<file path="src/rtl/busca_de_instrucao_if.sv">
// Fetch bus bundle shared by the fetch unit, the instruction memory and decode.
//   master : fetch unit view (drives pc_mem and the decode-side outputs)
//   slave  : environment view (memory + decode)
// Signals:
//   stall, branch_taken, branch_target : decode -> fetch control
//   instrucao_mem                      : memory read data (registered in memory)
//   pc_mem                             : fetch address to memory
//   instrucao_out, pc_out, valid_out   : instruction presented to decode
//   halted                             : fetch stopped
interface busca_de_instrucao_if #(
  parameter int PC_WIDTH    = 6,
  parameter int INSTR_WIDTH = 16
) ();
  logic                   stall;
  logic                   branch_taken;
  logic [PC_WIDTH-1:0]    branch_target;
  logic [INSTR_WIDTH-1:0] instrucao_mem;
  logic [PC_WIDTH-1:0]    pc_mem;
  logic [INSTR_WIDTH-1:0] instrucao_out;
  logic [PC_WIDTH-1:0]    pc_out;
  logic                   valid_out;
  logic                   halted;

  modport master (
    input  stall, branch_taken, branch_target, instrucao_mem,
    output pc_mem, instrucao_out, pc_out, valid_out, halted
  );

  modport slave (
    output stall, branch_taken, branch_target, instrucao_mem,
    input  pc_mem, instrucao_out, pc_out, valid_out, halted
  );
endinterface

</file>
<file path="src/rtl/busca_de_instrucao.sv">
// Instruction fetch unit. Issues addresses to a synchronous instruction
// memory (data returns one edge later), presents {instruction, pc, valid}
// to decode at one instruction per clock, absorbs decode stalls with a
// one-entry skid buffer, redirects on taken branches and halts at the end
// of the program.
// Ports:
//   clk_BI : fetch clock (rising edge), shared with the instruction memory
//   reset  : asynchronous active-low reset
//   bus    : busca_de_instrucao_if.master (control in, memory bus, decode out)
// Build option:
//   FETCH_WRAP_EN : when defined, the pc wraps from MAX_PC to RESET_PC and an
//                   out-of-range branch target redirects to RESET_PC; halted
//                   is never raised.
module busca_de_instrucao #(
  parameter int PC_WIDTH    = 6,
  parameter int INSTR_WIDTH = 16,
  parameter int RESET_PC    = 0,
  parameter int MAX_PC      = 41
) (
  input  logic                  clk_BI,
  input  logic                  reset,
  busca_de_instrucao_if.master  bus
);

  localparam logic [PC_WIDTH-1:0] RESET_PC_V = PC_WIDTH'(RESET_PC);
  localparam logic [PC_WIDTH-1:0] MAX_PC_V   = PC_WIDTH'(MAX_PC);

  logic [PC_WIDTH-1:0]    pc_mem_q;
  logic [INSTR_WIDTH-1:0] instr_out_q;
  logic [PC_WIDTH-1:0]    pc_out_q;
  logic                   valid_q;
  logic                   halted_q;

  // f1: address issued at the previous edge; memory data for it is on
  // instrucao_mem during the current cycle.
  logic                   f1_valid;
  logic [PC_WIDTH-1:0]    f1_pc;

  // Skid entry: holds the word that was in flight when decode stalled.
  logic                   sk_valid;
  logic [INSTR_WIDTH-1:0] sk_instr;
  logic [PC_WIDTH-1:0]    sk_pc;

  always_ff @(posedge clk_BI or negedge reset) begin
    if (!reset) begin
      pc_mem_q    <= RESET_PC_V;
      instr_out_q <= '0;
      pc_out_q    <= '0;
      valid_q     <= 1'b0;
      halted_q    <= 1'b0;
      f1_valid    <= 1'b0;
      f1_pc       <= '0;
      sk_valid    <= 1'b0;
      sk_instr    <= '0;
      sk_pc       <= '0;
    end else if (bus.branch_taken) begin
      // Branch beats stall: everything in flight is wrong-path.
      f1_valid <= 1'b0;
      sk_valid <= 1'b0;
      valid_q  <= 1'b0;
      if (bus.branch_target <= MAX_PC_V) begin
        pc_mem_q <= bus.branch_target;
        halted_q <= 1'b0;
      end else begin
`ifdef FETCH_WRAP_EN
        pc_mem_q <= RESET_PC_V;
        halted_q <= 1'b0;
`else
        halted_q <= 1'b1;
`endif
      end
    end else if (bus.stall) begin
      // Only the first stall edge has a live f1; later edges see f1_valid=0.
      // pc_mem is re-issued on release, so the word in flight now is the
      // only one that needs saving.
      if (f1_valid && !sk_valid) begin
        sk_instr <= bus.instrucao_mem;
        sk_pc    <= f1_pc;
        sk_valid <= 1'b1;
      end
      f1_valid <= 1'b0;
    end else begin
      if (sk_valid) begin
        instr_out_q <= sk_instr;
        pc_out_q    <= sk_pc;
        valid_q     <= 1'b1;
        sk_valid    <= 1'b0;
      end else if (f1_valid) begin
        instr_out_q <= bus.instrucao_mem;
        pc_out_q    <= f1_pc;
        valid_q     <= 1'b1;
      end else begin
        valid_q <= 1'b0;
      end

      if (!halted_q) begin
        f1_valid <= 1'b1;
        f1_pc    <= pc_mem_q;
        if (pc_mem_q == MAX_PC_V) begin
`ifdef FETCH_WRAP_EN
          pc_mem_q <= RESET_PC_V;
`else
          halted_q <= 1'b1;
`endif
        end else begin
          pc_mem_q <= pc_mem_q + PC_WIDTH'(1);
        end
      end else begin
        f1_valid <= 1'b0;
      end
    end
  end

  assign bus.pc_mem        = pc_mem_q;
  assign bus.instrucao_out = instr_out_q;
  assign bus.pc_out        = pc_out_q;
  assign bus.valid_out     = valid_q;
  assign bus.halted        = halted_q;

endmodule
</file>
<file path="src/flat_wrapper.sv">
// flat-port wrapper written by rule: the top's interface ports become plain ports
module busca_de_instrucao_flat 
#(
  parameter int PC_WIDTH    = 6,
  parameter int INSTR_WIDTH = 16,
  parameter int RESET_PC    = 0,
  parameter int MAX_PC      = 41
)
  (clk_BI, reset, bus_stall, bus_branch_taken, bus_branch_target, bus_instrucao_mem, bus_pc_mem, bus_instrucao_out, bus_pc_out, bus_valid_out, bus_halted);
  busca_de_instrucao_if #(.PC_WIDTH(PC_WIDTH), .INSTR_WIDTH(INSTR_WIDTH)) bus_i ();
  input  logic clk_BI;
  input  logic reset;
  input wire logic [$bits(bus_i.stall)-1:0] bus_stall;
  input wire logic [$bits(bus_i.branch_taken)-1:0] bus_branch_taken;
  input wire logic [$bits(bus_i.branch_target)-1:0] bus_branch_target;
  input wire logic [$bits(bus_i.instrucao_mem)-1:0] bus_instrucao_mem;
  output wire logic [$bits(bus_i.pc_mem)-1:0] bus_pc_mem;
  output wire logic [$bits(bus_i.instrucao_out)-1:0] bus_instrucao_out;
  output wire logic [$bits(bus_i.pc_out)-1:0] bus_pc_out;
  output wire logic [$bits(bus_i.valid_out)-1:0] bus_valid_out;
  output wire logic [$bits(bus_i.halted)-1:0] bus_halted;
  assign bus_i.stall = bus_stall;
  assign bus_i.branch_taken = bus_branch_taken;
  assign bus_i.branch_target = bus_branch_target;
  assign bus_i.instrucao_mem = bus_instrucao_mem;
  assign bus_pc_mem = bus_i.pc_mem;
  assign bus_instrucao_out = bus_i.instrucao_out;
  assign bus_pc_out = bus_i.pc_out;
  assign bus_valid_out = bus_i.valid_out;
  assign bus_halted = bus_i.halted;
  busca_de_instrucao #(.PC_WIDTH(PC_WIDTH), .INSTR_WIDTH(INSTR_WIDTH), .RESET_PC(RESET_PC), .MAX_PC(MAX_PC)) u_core (.clk_BI(clk_BI), .reset(reset), .bus(bus_i));
endmodule
</file>
<file path="config.mk">
export PLATFORM = asap7
export DESIGN_NAME = busca_de_instrucao_flat
export DESIGN_NICKNAME = d
export VERILOG_FILES = /design/src/rtl/busca_de_instrucao_if.sv /design/src/rtl/busca_de_instrucao.sv /design/src/flat_wrapper.sv
export SDC_FILE = /design/constraint.sdc
export NUM_CORES = 1
export LEC_CHECK = 0
export ABC_AREA = 1
export ABC_CLOCK_PERIOD_IN_PS = 242
export BUFFER_PORTS_ARGS = -buffer_cell BUFx2_ASAP7_75t_R
export CORE_MARGIN = 1
export CORE_UTILIZATION = 45
export CORNER = BC
export DETAILED_ROUTE_END_ITERATION = 12
export PLACE_DENSITY = 0.67
export REMOVE_ABC_BUFFERS = 1
export SETUP_SLACK_MARGIN = 2.0
export SLEW_MARGIN = 0
export SYNTH_ARGS = -nofsm -noshare
export SYNTH_HDL_FRONTEND = slang
export SYNTH_SLANG_ARGS = --single-unit
</file>
<file path="constraint.sdc">
# times in ps, capacitances in fF
create_clock -name clk_BI -period 242 [get_ports clk_BI]
set_input_delay 24.2 -clock clk_BI [delete_from_list [all_inputs] [get_ports clk_BI]]
set_output_delay 24.2 -clock clk_BI [all_outputs]
set_load 1 [all_outputs]
</file>
<file path="asap7_excerpts/config.mk">
# From asap7/config.mk (excerpt)
# A value set with ?= is a default, which the design's own settings replace.
export DONT_USE_CELLS          = *x1p*_ASAP7* *xp*_ASAP7*
export DONT_USE_CELLS          += SDF* ICG*
export MIN_ROUTING_LAYER       ?= M2
export MIN_CLK_ROUTING_LAYER   ?= M4
export MAX_ROUTING_LAYER       ?= M7
</file>
<file path="asap7_excerpts/tech.lef">
# From asap7/lef/asap7_tech_1x_201209.lef (excerpt)
LAYER M1
  TYPE ROUTING ;
  DIRECTION VERTICAL ;
  PITCH 0.036 ;
  WIDTH 0.018 ;
END M1
LAYER M2
  TYPE ROUTING ;
  DIRECTION HORIZONTAL ;
  WIDTH 0.018 ;
  PITCH 0.045 0.036 ;
END M2
LAYER M3
  TYPE ROUTING ;
  DIRECTION VERTICAL ;
  PITCH 0.036 ;
  WIDTH 0.018 ;
END M3
LAYER M4
  TYPE ROUTING ;
  DIRECTION HORIZONTAL ;
  PITCH 0.048 ;
  WIDTH 0.024 ;
END M4
LAYER M5
  TYPE ROUTING ;
  DIRECTION VERTICAL ;
  PITCH 0.048 ;
  WIDTH 0.024 ;
END M5
LAYER M6
  TYPE ROUTING ;
  DIRECTION HORIZONTAL ;
  PITCH 0.064 ;
  WIDTH 0.032 ;
END M6
LAYER M7
  TYPE ROUTING ;
  DIRECTION VERTICAL ;
  PITCH 0.064 ;
  WIDTH 0.032 ;
  TYPE ROUTING ;
  DIRECTION VERTICAL ;
END M7
# From asap7/lef/asap7sc7p5t_28_R_1x_220121a.lef (excerpt)
SITE asap7sc7p5t
  CLASS CORE ;
  SIZE 0.054 BY 0.270 ;
END asap7sc7p5t
</file>
<file path="asap7_excerpts/setRC.tcl">
# From asap7/setRC.tcl (excerpt)
# kohm/um and fF/um, for estimates until the routed wires are extracted.
set_layer_rc -layer M2 -resistance 4.62311E-02 -capacitance 1.84542E-01
set_layer_rc -layer M3 -resistance 3.63251E-02 -capacitance 1.53955E-01
set_layer_rc -layer M4 -resistance 2.03083E-02 -capacitance 1.89434E-01
set_layer_rc -layer M5 -resistance 1.93005E-02 -capacitance 1.71593E-01
set_layer_rc -layer M6 -resistance 1.18619E-02 -capacitance 1.76146E-01
set_layer_rc -layer M7 -resistance 1.25311E-02 -capacitance 1.47030E-01
set_wire_rc -signal -resistance 3.23151E-02 -capacitance 1.73323E-01
set_wire_rc -clock -resistance 5.13971E-02 -capacitance 1.44549E-01
</file>
<file path="asap7_excerpts/cells.lib">
/* Parts of the Liberty data used for synthesis and timing (excerpt, values as in the source). It
   holds, for a selection of cell families, the type with the most instances after synthesis. It
   also covers part of the worst setup path after layout. Delay tables are given for some arcs of
   that path, cut to the rows and columns near its slews and loads. Further tables are examples,
   with their first few index points only. Units and nominal conditions, the same in each file, are
   given once. Everything else is left out. */
/* asap7/lib/NLDM/asap7sc7p5t_AO_RVT_FF_nldm_211120.lib.gz */
library (asap7sc7p5t_AO_RVT_FF_nldm_211120) {
  delay_model : table_lookup;
  capacitive_load_unit (1,ff);
  leakage_power_unit : "1pW";
  time_unit : "1ps";
  voltage_unit : "1V";
  input_threshold_pct_fall : 50;
  input_threshold_pct_rise : 50;
  nom_temperature : 0;
  nom_voltage : 0.77;
  output_threshold_pct_fall : 50;
  output_threshold_pct_rise : 50;
  slew_lower_threshold_pct_fall : 10;
  slew_lower_threshold_pct_rise : 10;
  slew_upper_threshold_pct_fall : 90;
  slew_upper_threshold_pct_rise : 90;
  operating_conditions (PVT_0P77V_0C) {
    process : 1;
    temperature : 0;
    voltage : 0.77;
  }
  cell (AO21x1_ASAP7_75t_R) {
    area : 0.08748;
    leakage_power () {
      value : 82.0151;
    }
    pin (Y) {
      direction : output;
      function : "(A1 * A2) + (B)";
    }
    pin (A1) {
      direction : input;
      capacitance : 0.620008;
      rise_capacitance : 0.620008;
      fall_capacitance : 0.611597;
    }
    pin (A2) {
      direction : input;
      capacitance : 0.634173;
      rise_capacitance : 0.634173;
      fall_capacitance : 0.634001;
    }
    pin (B) {
      direction : input;
      capacitance : 0.634463;
      rise_capacitance : 0.626818;
      fall_capacitance : 0.634463;
    }
  }
}
/* asap7/lib/NLDM/asap7sc7p5t_INVBUF_RVT_FF_nldm_220122.lib.gz */
library (asap7sc7p5t_INVBUF_RVT_FF_nldm_211120) {
  lu_table_template (delay_template_7x7_x1) {
    variable_1 : input_net_transition;
    variable_2 : total_output_net_capacitance;
  }
  cell (BUFx3_ASAP7_75t_R) {
    area : 0.08748;
    pin (Y) {
      direction : output;
      function : "A";
      timing () {
        related_pin : "A";
        timing_sense : positive_unate;
        timing_type : combinational;
        cell_rise (delay_template_7x7_x1) {
          index_1 ("20, 40, 80");
          index_2 ("2.88, 5.76, 11.52");
          values ( \
            "17.495, 20.3944, 25.6585", \
            "21.1285, 24.0605, 29.4169", \
            "25.8579, 28.8689, 34.2457" \
          );
        }
      }
    }
    pin (A) {
      direction : input;
      capacitance : 0.693513;
      rise_capacitance : 0.693366;
      fall_capacitance : 0.693513;
    }
  }
  cell (INVx1_ASAP7_75t_R) {
    area : 0.04374;
    leakage_power () {
      value : 32.6162;
    }
    pin (Y) {
      direction : output;
      function : "!A";
    }
    pin (A) {
      direction : input;
      capacitance : 0.683716;
      rise_capacitance : 0.683678;
      fall_capacitance : 0.683716;
    }
  }
}
/* asap7/lib/NLDM/asap7sc7p5t_OA_RVT_FF_nldm_211120.lib.gz */
library (asap7sc7p5t_OA_RVT_FF_nldm_211120) {
  lu_table_template (delay_template_7x7_x1) {
    variable_1 : input_net_transition;
    variable_2 : total_output_net_capacitance;
  }
  cell (OA21x2_ASAP7_75t_R) {
    area : 0.10206;
    pin (Y) {
      direction : output;
      function : "(A1 * B) + (A2 * B)";
      timing () {
        related_pin : "A2";
        timing_sense : positive_unate;
        timing_type : combinational;
        cell_rise (delay_template_7x7_x1) {
          index_1 ("20, 40, 80");
          index_2 ("1.44, 2.88");
          values ( \
            "19.3188, 21.8512", \
            "23.0486, 25.6471", \
            "27.9889, 30.6304" \
          );
        }
      }
    }
    pin (A1) {
      direction : input;
      capacitance : 0.618357;
      rise_capacitance : 0.61012;
      fall_capacitance : 0.618357;
    }
    pin (A2) {
      direction : input;
      capacitance : 0.64849;
      rise_capacitance : 0.64849;
      fall_capacitance : 0.648421;
    }
    pin (B) {
      direction : input;
      capacitance : 0.636321;
      rise_capacitance : 0.636321;
      fall_capacitance : 0.629252;
    }
  }
}
/* asap7/lib/NLDM/asap7sc7p5t_SIMPLE_RVT_FF_nldm_211120.lib.gz */
library (asap7sc7p5t_SIMPLE_RVT_FF_nldm_250407) {
  lu_table_template (delay_template_7x7) {
    variable_1 : input_net_transition;
    variable_2 : total_output_net_capacitance;
  }
  cell (AND3x1_ASAP7_75t_R) {
    area : 0.08748;
    pin (Y) {
      direction : output;
      function : "(A * B * C)";
      timing () {
        related_pin : "A";
        timing_sense : positive_unate;
        timing_type : combinational;
        cell_rise (delay_template_7x7) {
          index_1 ("5, 10, 20");
          index_2 ("5.76, 11.52");
          values ( \
            "31.0843, 46.3355", \
            "32.3537, 47.6155", \
            "34.9106, 50.1874" \
          );
        }
      }
    }
    pin (A) {
      direction : input;
      capacitance : 0.653322;
      rise_capacitance : 0.652422;
      fall_capacitance : 0.653322;
    }
    pin (B) {
      direction : input;
      capacitance : 0.612447;
      rise_capacitance : 0.612447;
      fall_capacitance : 0.601276;
    }
    pin (C) {
      direction : input;
      capacitance : 0.645417;
      rise_capacitance : 0.645417;
      fall_capacitance : 0.633478;
    }
  }
  cell (NAND2x1_ASAP7_75t_R) {
    area : 0.08748;
    pin (Y) {
      direction : output;
      function : "(!A) + (!B)";
      timing () {
        related_pin : "A";
        timing_sense : negative_unate;
        timing_type : combinational;
        cell_rise (delay_template_7x7) {
          index_1 ("10, 20, 40");
          index_2 ("0.72, 1.44, 2.88");
          values ( \
            "9.39398, 11.4082, 15.3268", \
            "12.2943, 14.6909, 18.764", \
            "16.4925, 19.5726, 24.8797" \
          );
        }
      }
    }
    pin (A) {
      direction : input;
      capacitance : 1.07898;
      rise_capacitance : 1.07898;
      fall_capacitance : 1.04531;
    }
    pin (B) {
      direction : input;
      capacitance : 1.08055;
      rise_capacitance : 1.07894;
      fall_capacitance : 1.08055;
    }
  }
  cell (NOR2x1_ASAP7_75t_R) {
    area : 0.08748;
    cell_leakage_power : 45.8729;
    leakage_power () {
      value : 45.8729;
    }
    pin (Y) {
      direction : output;
      function : "(!A * !B)";
    }
    pin (A) {
      direction : input;
      capacitance : 1.08944;
      rise_capacitance : 1.05275;
      fall_capacitance : 1.08944;
    }
    pin (B) {
      direction : input;
      capacitance : 1.10419;
      rise_capacitance : 1.10419;
      fall_capacitance : 1.10223;
    }
  }
}
/* asap7/lib/NLDM/asap7sc7p5t_SEQ_RVT_FF_nldm_220123.lib */
library (asap7sc7p5t_SEQ_RVT_FF_nldm_220123) {
  lu_table_template (delay_template_7x7) {
    variable_1 : input_net_transition;
    variable_2 : total_output_net_capacitance;
  }
  power_lut_template (passive_power_template_7x1) {
    variable_1 : input_transition_time;
  }
  cell (DFFASRHQNx1_ASAP7_75t_R) {
    area : 0.37908;
    leakage_power () {
      value : 190.671;
    }
    pin (QN) {
      direction : output;
      function : "IQN";
      timing () {
        related_pin : "CLK";
        timing_sense : non_unate;
        timing_type : rising_edge;
        cell_fall (delay_template_7x7) {
          index_1 ("10, 20, 40");
          index_2 ("2.88, 5.76");
          values ( \
            "48.2945, 57.9249", \
            "51.0991, 60.73", \
            "55.2367, 64.8754" \
          );
        }
      }
    }
    pin (CLK) {
      direction : input;
      capacitance : 0.503152;
      rise_capacitance : 0.503152;
      fall_capacitance : 0.502958;
      internal_power () {
        when : "(!D * !RESETN * !SETN * !QN)";
        rise_power (passive_power_template_7x1) {
          index_1 ("5, 10");
          values ( \
            "0.3345, 0.32966" \
          );
        }
      }
    }
    pin (D) {
      direction : input;
      capacitance : 0.623429;
      rise_capacitance : 0.623429;
      fall_capacitance : 0.620511;
    }
    pin (RESETN) {
      direction : input;
      capacitance : 0.802909;
      rise_capacitance : 0.802909;
      fall_capacitance : 0.800303;
    }
    pin (SETN) {
      direction : input;
      capacitance : 1.16446;
      rise_capacitance : 1.16211;
      fall_capacitance : 1.16446;
    }
    ff (IQN,IQNN) {
      clear : "!SETN";
      clocked_on : "CLK";
      next_state : "!D";
      preset : "!RESETN";
    }
  }
}
</file>
; Yosys cells after proc, flatten, opt, wreduce, memory -nomap -nowiden
; Cells that the tools add are included.
[op_classes]
n_reduce_logical = 7
n_eq_ne = 6
div = 0
multipliers = 0
n_shift = 0
muxes = 24
bitwise = 3
n_lt_le_gt_ge = 1
n_addsub = 1
[ops]
columns = operator, n
row1 = 6-bit 2-to-1 mux, 7
row2 = 16-bit 2-to-1 mux, 2
row3 = 1-bit 2-to-1 mux, 15
row4 = 3-bit AND reduction, 3
row5 = 6-bit by 1-bit adder with 6-bit output (second input constant), 1
row6 = 6-bit == test (second input constant), 1
row7 = 6-bit <= comparator (second input constant), 1
row8 = 2-bit by 1-bit != test with 1-bit output (second input constant), 2
row9 = 2-bit != test (second input constant), 2
row10 = 4-bit AND reduction, 1
row11 = 3-bit by 1-bit != test with 1-bit output (second input constant), 1
row12 = 1-bit inverter, 3
row13 = 2-bit nonzero test, 1
row14 = 1-bit logical AND, 1
row15 = 1-bit zero test, 1
[word_totals]
ff_bits = 60
memories = 0
rom_bits = 0
in_bits = 26
ram_bits = 0
output_inout_bits = 30
latch_bits = 0

; Depth between registers and ports, before layout
[depth]
depth_word = 5
ltp_mapped = 9
ltp_nobuf = 8

; Least setup slack after synthesis
; Ideal clock, no wire load.
[synth_path]
kind = flip-flop to flip-flop
start = register u_core.sk_valid
end = register u_core.sk_instr[0]
setup_ps = 14.6
path_stages_with_launch = 7
arrival_ps = 154.2
slack_ps = 73.2
path_cell_list = DFFASRHQNx1 > INVx2 > OR4x2 > BUFx6f > BUFx6f > NAND2x1 > OA21x2
[synth_via]
elab_chain_cells = 3
[synth_lines]
columns = item, line
row1 = from (decl), busca_de_instrucao.sv:40  ; logic sk_valid;
row2 = from (signal assigned), busca_de_instrucao.sv:53  ; sk_valid <= 1'b0;
row3 = from (signal assigned), busca_de_instrucao.sv:59  ; sk_valid <= 1'b0;
row4 = from (signal assigned), busca_de_instrucao.sv:79  ; sk_valid <= 1'b1;
row5 = 1-bit zero test, busca_de_instrucao.sv:76  ; if (f1_valid && !sk_valid) begin
row6 = 1-bit logical AND, busca_de_instrucao.sv:76
row7 = 3-bit AND reduction (no source line), n/a
row8 = to (signal assigned), busca_de_instrucao.sv:77  ; sk_instr <= bus.instrucao_mem;
row9 = to (decl), busca_de_instrucao.sv:41  ; logic [INSTR_WIDTH-1:0] sk_instr;
; Every way passes these cells.
; A chain may end at the register's enable or synchronous reset.

; Final worst setup path
[layout_path]
start = register u_core.sk_valid
end = register u_core.instr_out_q[1], in the netlist u_core.bus.instrucao_out[1]
[layout_via]
elab_chain_cells = 2
word_cells_on_any_way = 3
classes_between = 1 x mux / 2 x reduce/logical
[layout_lines]
columns = item, line
row1 = 2-bit nonzero test (no source line), n/a
row2 = 3-bit AND reduction (no source line), n/a
row3 = to (signal assigned), busca_de_instrucao.sv:84  ; instr_out_q <= sk_instr;
row4 = to (signal assigned), busca_de_instrucao.sv:89  ; instr_out_q <= bus.instrucao_mem;
row5 = to (decl), busca_de_instrucao.sv:29  ; logic [INSTR_WIDTH-1:0] instr_out_q;
; Several ways; a longest one is shown, not always the timed one.

; Cells and area after synthesis, for the excerpt's cell types
[synth_cell_usage]
columns = cell_type, n, total_area_um2
row1 = DFFASRHQNx1, 60, 22.745
row2 = NOR2x1, 49, 4.287
row3 = INVx1, 49, 2.143
row4 = AO21x1, 47, 4.112
row5 = NAND2x1, 40, 3.499
row6 = OA21x2, 31, 3.164
row7 = BUFx3, 3, 0.262
row8 = AND3x1, 1, 0.087
row9 = types not in the excerpt (18), 61, 7.407
row10 = total, 341, 47.706

; Worst setup path after layout, arc by arc
; Loads are pin plus wire capacitance. Wire resistance can move a delay away from a plain table lookup.
[layout_launch]
kind = flip-flop to flip-flop
launch_clk_at_ps = 42.6
[layout_arcs]
columns = cell_type, arc, edge_in_out, input_wire_delay_ps, input_slew_ps, fanout, load_cap_fF, arc_delay_ps
row1 = DFFASRHQNx1, CLK->QN, rise->fall, 0.0, 19.3, 3, 3.37, 52.4
row2 = NAND2x1, A->Y, fall->rise, 0.4, 30.1, 2, 1.37, 16.9
row3 = AND3x1, A->Y, rise->rise, 0.1, 18.2, 10, 10.38, 45.6
row4 = BUFx3, A->Y, rise->rise, 2.3, 68.8, 12, 11.34, 31.8
row5 = OA21x2, A2->Y, rise->rise, 1.7, 28.6, 1, 0.82, 19.8
[layout_capture]
arrival_ps = 213.6
required_time_ps = 273.0
slack_ps = 59.4

==> summary.md <==
| Metric | Value |
|---|---|
| Htree depth | 3 |
| Net count, final | approximately 490 |
| Clock slew at reported path FFs | 22 ps |
| First-pass GRT wire length | approximately 1300 um |
| CTS tree | done |
| R2R cell count | 4 |
| WL M3 | around 360 um |
| TritonCTS buffer count | 9 |
| WS Path Type | flop to flop |
| RSZ-0062 raised after global routing | false |
| Setup_tns | 0 ps |
| CP Max Fanout | 12 |
| Mapped cell area | between 40 and 50 sq um |
| Largest net degree at the start of global routing | 32 |
| M2 Routed Length | 315 um |
| Worst setup startpoint | u_core.sk_valid |
| Register area | roughly 23 sq um |
| Core box area | slightly above 100 sq um |
| Worst setup path endpoint | u_core.bus.instrucao_out[1] |
| Per-cell routed wire length | 1.429 um |
| Tot Pwr | ~0.0013 W |
| Final max-slew violation count | 0 |
| Max_cap viols | 0 |
| Routability congestion estimate | approximately 0.52 |
| Std-Cell Rows | 37 |
| Initial DRC Count | 32 |
| Port bufs | between 50 and 60 |
| Ports | 56 |
| Vias per std cell | 5.685 |
| # Post-CTS Setup Buffers | 0 |
| Post-route cell area | around 57 sq um |
| Mean Syn Cell Area | 0.1399 sq um |
| DIE WIDTH | approximately 12 um |
| Power Dens Cells | 23130 nW/um^2 |
| Worst Path Required | around 270 ps |
| Maximum VDD drop | ~6.4 mV |
| Highest metal used | M5 |
| Post-CTS Resized | 0 |
| Dpl hpwl | ~570 um |
| Peak Freq | 5476 MHz |
| Vias in the first global route | 2987 |
| Routed wire length | between 700 and 800 um |
| Clock sinks | 60 |
| GR Overflow Total | 0 |
| DIE AREA | about 150 sq um |
| Capturing point of the worst reg2reg path | u_core.bus.instrucao_out[1] |
| Post-route ant nets | 0 |
| DRT Pass-1 Iters | 3 |
| Final setup vio count | 0 |
| Area Growth Syn to Fin | 19.31% |
| DP Area | about 55 sq um |
| Share of cells above drive strength 1 | 31.56% |
| Final worst-path cycle share | between 70% and 80% |
| Drt drc | 0 |
| Startpoint types | flop |
| Worst hold path type | input port to async pin |
| Worst Tran Pin Value | between 100 and 150 ps |
| Root buffer cell | BUFx2 |
| Die height | around 12 um |
| Hold WS | approximately 1.2 ps |
| Internal reg-to-reg setup slack | 59 ps |
| Inserted Diodes | 0 |
| Crit path DAT | around 210 ps |
| Routed via count | roughly 3000 |
| Max clock buf depth | 2 |
| Status | completed |
| Routed length on M4 | about 70 um |
| Max-slew headroom | 65.43% |
| Initial Util | between 40% and 50% |
| Synth Warn # | 1 |
| Unique masters post-synth | 26 |
| Setup Skew | roughly 3.8 ps |
| FF-to-FF Start | u_core.sk_valid |
| Final hold violations | 0 |
| Static Leak | 26.42 nW |
| CTS Hold Bufs | 9 |
| Synth Instances | ~340 |
| Fill count | 568 |
| Register area share after synthesis | around 48% |
| Area of the multi-input gates | ~20 sq um |
| #FFs+latches synth | 60 |
| Final Critical Period | around 180 ps |
| Clock latency on the worst-skew pair | between 40 and 50 ps |
| All-Layer GR Usage | under 10% |
| CP Capture Type | flop |
==> area by class of cell <==
type                       instances  share of cell area, %
inverter                          57                  4.739
tap                               74                  3.791
clock buffer                      15                  2.766
sequential                        60                  39.96
tie                               60                  4.611
multi-input combinational        204                  34.35
timing repair buffer              73                  9.785
==> flip-flops by register name (all words and copies together) (netlist names), 6 cells and up <==
signal	count
u_core.bus.pc_out	6
u_core.sk_pc	6
u_core.sk_instr	16
u_core.f1_pc	6
u_core.bus.instrucao_out	16
u_core.bus.pc_mem	6
==> logic make-up after synthesis <==
group | synth area share, %
buf+inv | 11.25
other cells | 0.09169
compound gates | 18.61
simple gates | 21.36
flops | 47.68
xor+xnor | 1.009
==> power by group <==
group	switching (W)	internal [W]	leakage [nW]	total (W)
sequential	0.0000730	0.000507	7.04	0.000580
clock	0.000128	0.000148	1.21	0.000276
combinational	0.000215	0.000245	18.2	0.000460
total	0.000416	0.000900	26.4	0.00132
==> synth_stat cells <==
cell	instances	area share [%]
AO21x1	47	8.6
BUFx12f	4	2.2
AOI21x1	4	0.98
AND2x2	9	1.7
BUFx6f	6	1.8
OR4x2	1	0.24
INVx8	1	0.31
BUFx2	5	0.76
TIEHIx1	1	0.092
NAND2x2	4	1.2
INVx2	7	0.86
BUFx3	3	0.55
DFFASRHQNx1	60	48
OAI21x1	8	2.0
NOR2x2	1	0.31
XOR2x2	3	1.0
AND3x1	1	0.18
NAND3x1	2	0.67
AND3x4	1	0.43
OA21x2	31	6.6
INVx1	49	4.5
NOR3x1	1	0.34
AO21x2	2	0.43
NOR2x1	49	9.0
NAND2x1	40	7.3
BUFx4f	1	0.24
==> worst min-delay path by stage <==
stage,start,end,depth (start not counted),slack (ps)
floorplan,reset,u_core.bus.halted,0,7
global route,bus_instrucao_mem[11],u_core.sk_instr[11],4,0.9
CTS,bus_instrucao_mem[11],u_core.sk_instr[11],4,2
finish,reset,u_core.bus.pc_mem[2],2,1
global placement,bus_instrucao_mem[4],u_core.sk_instr[4],2,42
detailed placement,bus_instrucao_mem[4],u_core.sk_instr[4],2,43
==> metal layers <==
metal,global-route usage [%],vias up
M7,0,-
M6,0,0
M5,2.694,0
M4,2.951,33
M3,12.57,124
M2,15.06,1695
M1,-,1235
==> worst max-delay path: stages, from the launching register on <==
cell and delay, ps:
DFFASRHQNx1 52, NAND2x1 17, AND3x1 46, BUFx3 32, OA21x2 20
==> stage by stage <==
stage / instances / util, % / setup slack (ps)
after global placement: 519 / 53.36 / 59.61
after global routing: 543 / 55.53 / 52.95
final: 543 / 55.53 / 59.39
after detailed placement: 519 / 53.36 / 57.82
after CTS: 543 / 55.53 / 58.99
after floorplan: 381 / - / -55.21
==> placed cells by master, fill, tap and decap left out, types with 2 or more instances in the layout <==
cell type,Yosys,routed
BUFx12,0,3
AO21x2,2,2
BUFx3,3,7
OAI21x1,8,8
XOR2x2,3,3
NOR2x1,49,49
INVx2,7,7
INVx1,49,49
AOI21x1,4,4
AO21x1,47,47
NAND3x1,2,2
NAND2x2,4,4
AND2x2,9,9
BUFx2,5,76
DFFASRHQNx1,60,60
TIEHIx1,1,60
NAND2x1,40,40
BUFx6f,6,2
OA21x2,31,31
Power figures use the tool's default switching activity.
